[src/rtl/input_debouncer.sv]
// input_debouncer: synchronizes a raw asynchronous input, debounces it into
// a clean level, and produces one-cycle rise/fall pulses plus a saturating
// count of rising events.
// Optional feature macro: INPUT_DEBOUNCER_GLITCH_CNT_EN adds glitch_cnt_o,
// a saturating count of pending mismatches that die out before threshold.
module input_debouncer #(
    parameter int SYNC_STAGES     = 2,
    parameter int DEBOUNCE_CYCLES = 4,
    parameter int CNT_W           = 8
) (
    input  logic             clk,
    input  logic             reset,
    input  logic             raw_i,
    input  logic             clr_i,
    output logic             level_o,
    output logic             rise_o,
    output logic             fall_o,
    output logic [CNT_W-1:0] event_cnt_o
`ifdef INPUT_DEBOUNCER_GLITCH_CNT_EN
    ,
    output logic [7:0]       glitch_cnt_o
`endif
);

    localparam int              DB_W    = $clog2(DEBOUNCE_CYCLES + 1);
    localparam logic [DB_W-1:0] DB_LAST = DB_W'(DEBOUNCE_CYCLES - 1);
    localparam logic [CNT_W-1:0] EVT_MAX = '1;

    typedef enum logic {
        ST_STABLE  = 1'b0,
        ST_PENDING = 1'b1
    } state_e;

    logic [SYNC_STAGES-1:0] sync_q, sync_d;
    logic [DB_W-1:0]        db_cnt_q, db_cnt_d;
    logic                   level_q, level_d;
    logic                   rise_q, rise_d;
    logic                   fall_q, fall_d;
    logic [CNT_W-1:0]       event_cnt_q, event_cnt_d;
    state_e                 state_q, state_d;
    logic                   sync;

    assign sync = sync_q[SYNC_STAGES-1];

    // Synchronizer: shift raw_i through the chain; the last stage is "sync".
    always_comb begin
        sync_d = {sync_q[SYNC_STAGES-2:0], raw_i};
    end

    // Debounce counter and FSM next state: count consecutive mismatches,
    // flip the level at threshold, abort silently if the mismatch vanishes.
    always_comb begin
        // NOTE: every output of a combinational block gets a default first,
        // otherwise a path that skips an assignment infers a latch.
        db_cnt_d = db_cnt_q;
        level_d  = level_q;
        state_d  = state_q;
        rise_d   = 1'b0;
        fall_d   = 1'b0;
        if (sync == level_q) begin
            db_cnt_d = '0;
            state_d  = ST_STABLE;
        end else if (db_cnt_q == DB_LAST) begin
            level_d  = sync;
            db_cnt_d = '0;
            state_d  = ST_STABLE;
            rise_d   = sync;
            fall_d   = ~sync;
        end else begin
            db_cnt_d = db_cnt_q + DB_W'(1);
            state_d  = ST_PENDING;
        end
    end

    // Rising-event counter: saturating; clear wins but a coincident rise counts.
    always_comb begin
        event_cnt_d = event_cnt_q;
        if (clr_i) begin
            event_cnt_d = rise_d ? CNT_W'(1) : '0;
        end else if (rise_d && (event_cnt_q != EVT_MAX)) begin
            event_cnt_d = event_cnt_q + CNT_W'(1);
        end
    end

`ifdef INPUT_DEBOUNCER_GLITCH_CNT_EN
    logic       glitch_abort;
    logic [7:0] glitch_cnt_q, glitch_cnt_d;

    // A pending mismatch that disappears before threshold is a rejected glitch.
    assign glitch_abort = (state_q == ST_PENDING) && (sync == level_q);

    // Glitch counter: same saturation and clear priority as the event counter.
    always_comb begin
        glitch_cnt_d = glitch_cnt_q;
        if (clr_i) begin
            glitch_cnt_d = glitch_abort ? 8'd1 : 8'd0;
        end else if (glitch_abort && (glitch_cnt_q != 8'hFF)) begin
            glitch_cnt_d = glitch_cnt_q + 8'd1;
        end
    end

    // Glitch counter register.
    always_ff @(posedge clk or negedge reset) begin
        if (!reset) begin
            glitch_cnt_q <= 8'd0;
        end else begin
            glitch_cnt_q <= glitch_cnt_d;
        end
    end

    assign glitch_cnt_o = glitch_cnt_q;
`endif

    // All debouncer state, including the FSM, in one clocked block.
    always_ff @(posedge clk or negedge reset) begin
        if (!reset) begin
            // NOTE: the synchronizer chain is reset too, so a stale high
            // sample cannot leak through right after reset release.
            sync_q      <= '0;
            db_cnt_q    <= '0;
            level_q     <= 1'b0;
            rise_q      <= 1'b0;
            fall_q      <= 1'b0;
            event_cnt_q <= '0;
            state_q     <= ST_STABLE;
        end else begin
            // NOTE: non-blocking assignments so every flop samples the
            // pre-edge value of its neighbours, as real hardware does.
            sync_q      <= sync_d;
            db_cnt_q    <= db_cnt_d;
            level_q     <= level_d;
            rise_q      <= rise_d;
            fall_q      <= fall_d;
            event_cnt_q <= event_cnt_d;
            state_q     <= state_d;
        end
    end

    assign level_o     = level_q;
    assign rise_o      = rise_q;
    assign fall_o      = fall_q;
    assign event_cnt_o = event_cnt_q;

endmodule

[config.mk]
export PLATFORM = asap7
export DESIGN_NAME = input_debouncer
export DESIGN_NICKNAME = d
export VERILOG_FILES = /design/src/rtl/input_debouncer.sv
export SDC_FILE = /design/constraint.sdc
export NUM_CORES = 1
export LEC_CHECK = 0
export BUFFER_PORTS_ARGS = -buffer_cell BUFx4_ASAP7_75t_R
export CAP_MARGIN = 20
export CELL_PAD_IN_SITES_DETAIL_PLACEMENT = 1
export CELL_PAD_IN_SITES_GLOBAL_PLACEMENT = 1
export CORE_ASPECT_RATIO = 0.9
export CORE_MARGIN = 2.5
export CORE_UTILIZATION = 40
export CORNER = BC
export DETAILED_ROUTE_END_ITERATION = 12
export PLACE_DENSITY_LB_ADDON = 0.08
export SYNTH_ARGS = -nofsm -noshare
export SYNTH_HDL_FRONTEND = slang
export SYNTH_SLANG_ARGS = --single-unit
[constraint.sdc]
# times in ps, capacitances in fF
create_clock -name clk -period 170 [get_ports clk]
set_clock_uncertainty 10 [all_clocks]
set_input_delay 17 -clock clk [delete_from_list [all_inputs] [get_ports clk]]
set_output_delay 17 -clock clk [all_outputs]
set_load 3 [all_outputs]
==> flow_summary.ini <==
[placement]
pre_cts_slack_ps = -8.73
dp_hpwl_um = 221
post_dp_cell_area_um2 = 16.0
finalWeightedCongestion = 0.483
port_buffers = 14

[floorplanning]
rows = 18
start_util_pct = 42.9
pin_count = 15
core_um2 = 27.3
fp.dieH_um = 10.1
dieArea_um2 = 109
die_w_um = 10.7

[logic_synthesis]
synth_seq_cells = 16
syn_area_um2 = 11.7
async_reset_ff_share_pct = 100
synthFlopType = DFFASRHQNx1
syn_area_per_cell_um2 = 0.150
ys_seq_area_share_pct = 51.7
yosys_warnings = 1
synthesis.instances = 78
synth_cell_types = 25

[final_layout]
nets = 137
antenna_cells = 0
drive_above_1_share_pct = 46.6
mostFrequentLayoutCells = DFFASRHQNx1, TIEHIx1, INVx1, BUFx3, BUFx4
area_growth_pct = 47.0
fin_area_um2 = 17.2

[clock_tree]
clk_pin_slew_ps = 19
cts.sinks = 16
cts_inserted_buffers = 3
htreeDepth = 1
root_buffer = BUFx2
cts_buffer_depth = 2
insertion_delay_ps = 31
cts_tree = done

[critical_path]
slowest_delay_ps = 46
critPathArrivalTime_ps = 195
criticalPathCategory = flop to flop
cp_max_fo = 7
worstPathRequired_ps = 187
critPathSlowestCell = DFFASRHQNx1
cp-end-kind = flop
cp-start-kind = flop
crit_top_cell = OR3x1
crit_chain = OR3x1 -> OR5x2 -> OR3x1 -> OA211x2

[timing]
finalSetupViolations = 3
max_freq_mhz = 5640
rsz0062_at_grt = yes
finalSetupTns_ps = -18.6
hold_ws_ps = 2.17
slew_viol_final = 0
finalCriticalPeriod_ps = 177
hold_viol = 0
setup_slack_ps = -7.23
worst_pin_slew_ps = 48.9
maxSlewHeadroom_pct = 84.7
fin_crit_sh_pct = 104

[routing]
firstDrtPassIters = 4
finalWirelength_um = 269
num_vias = 882
drtIter0Drc = 17
via_per_inst = 5.28
drc = 0
wl_per_cell_um = 1.61
ant_nets = 0

[global_route]
grt_usage_pct = 3.04
grt-ovfl-total = 0
grt_pass1_vias = 913
grt_pass1_wl_um = 417
grt_max_degree = 17

[outcome]
failed_checks = negative setup slack
outcome = finished, violations left

[power_and_ir_drop]
power.density_nw_per_um2 = 18800
vdd_drop_max_mv = 10.9
leakage_nw = 9.60
power_mw = 0.325

[worst_hold_path]
hold_path.class = input port to flop

[job]
maxCapViolations = 0
[cells in the mapped netlist (all sizes together) (2+ instances only)]
cell type  number  area, um2
AND2            3      0.262
AND3            5      0.467
AND4            2      0.204
AND5            2      0.233
AO21            2      0.175
AO31            2      0.467
DFFASRHQN      16       6.07
INV            16      0.714
NOR2            5      0.437
OA211           2      0.233
OAI21           2      0.233
OR2             4      0.379
OR3             4      0.350
OR4             4      0.423
OR5             3      0.365
XOR2            2      0.321
[sequential cells by signal (all words and copies together), names as in the netlist]
register and flops:
fall_o 1, sync_q 2, rise_o 1, event_cnt_o 8
db_cnt_q 3, level_o 1
[worst paths after layout]
kind                                            start                          to  slack (ps)  cells past startpoint
setup reg to reg           event_cnt_o[2]$_DFFE_PN0P_  event_cnt_o[3]$_DFFE_PN0P_          -7                      4
max in group asynchronous                       reset  event_cnt_o[7]$_DFFE_PN0P_         132                      3
hold reg to reg                   sync_q[0]$_DFF_PN0_         sync_q[1]$_DFF_PN0_          21                      1
min in group asynchronous                       reset            rise_o$_DFF_PN0_           8                      3
hold / removal                                  raw_i         sync_q[0]$_DFF_PN0_           2                      3
setup / recovery           event_cnt_o[2]$_DFFE_PN0P_  event_cnt_o[3]$_DFFE_PN0P_          -7                      4
[per-layer routing]
layer | track usage (%) | vias up | wire length, um
M7 | 0 | - | 0
M6 | 0 | 0 | 0
M1 | - | 356 | -
M3 | 6.05 | 43 | 133
M5 | 1.11 | 0 | 7
M2 | 6.38 | 474 | 102
M4 | 1.24 | 9 | 25
[power breakdown]
part,switching [mW],internal (mW)
Sequential,0.00986,0.116
Clock,0.0406,0.0241
Combinational,0.0623,0.0721
Total,0.113,0.212
[critical path: cells and delay by family (launching register included)]
family	cells	cell delay, ps
AO/OA/AOI/OAI	1	25
flip-flops	1	46
AND/OR/NAND/NOR	3	91
[metrics by stage]
stage | util, % | std cells
floorplan | - | 93
global placement | 58.6 | 155
detailed placement | 58.6 | 155
CTS | 61.6 | 166
global route | 63.1 | 167
finish | 63.1 | 167
[area by class of cell]
type                            count  area [um2]
Sequential cell                    16        6.07
Inverter                           16       0.729
Timing Repair Buffer               35        3.25
Clock buffer                        3       0.219
Tap cell                           36        1.05
Tie cell                           16       0.700
Fill cell                         202        10.1
Multi-Input combinational cell     45        5.22
[kinds of logic (layout without fill, tap and decap cells)]
group | Yosys count | after routing | synth area share [%]
other | 1 | 16 | 0.373
buffers and inverters | 16 | 54 | 6.09
AOI/OAI and AO/OA | 9 | 9 | 10.3
xor gates and xnor gates | 2 | 2 | 2.74
DFF | 16 | 16 | 51.7
and+or+nand+nor | 34 | 34 | 28.7
[what timing repair did]
| item | CTS | global route |
|---|---|---|
| resized for setup | 0 | 3 |
| gates cloned | 0 | 0 |
| endpoints found under the setup margin | 5 | 5 |
| hold buffers | 6 | 0 |
| setup buffers | 2 | 1 |
| hold endpoints to repair | 18 | 0 |
| pin swaps | 3 | 1 |
(Power assumes the default switching activity.)
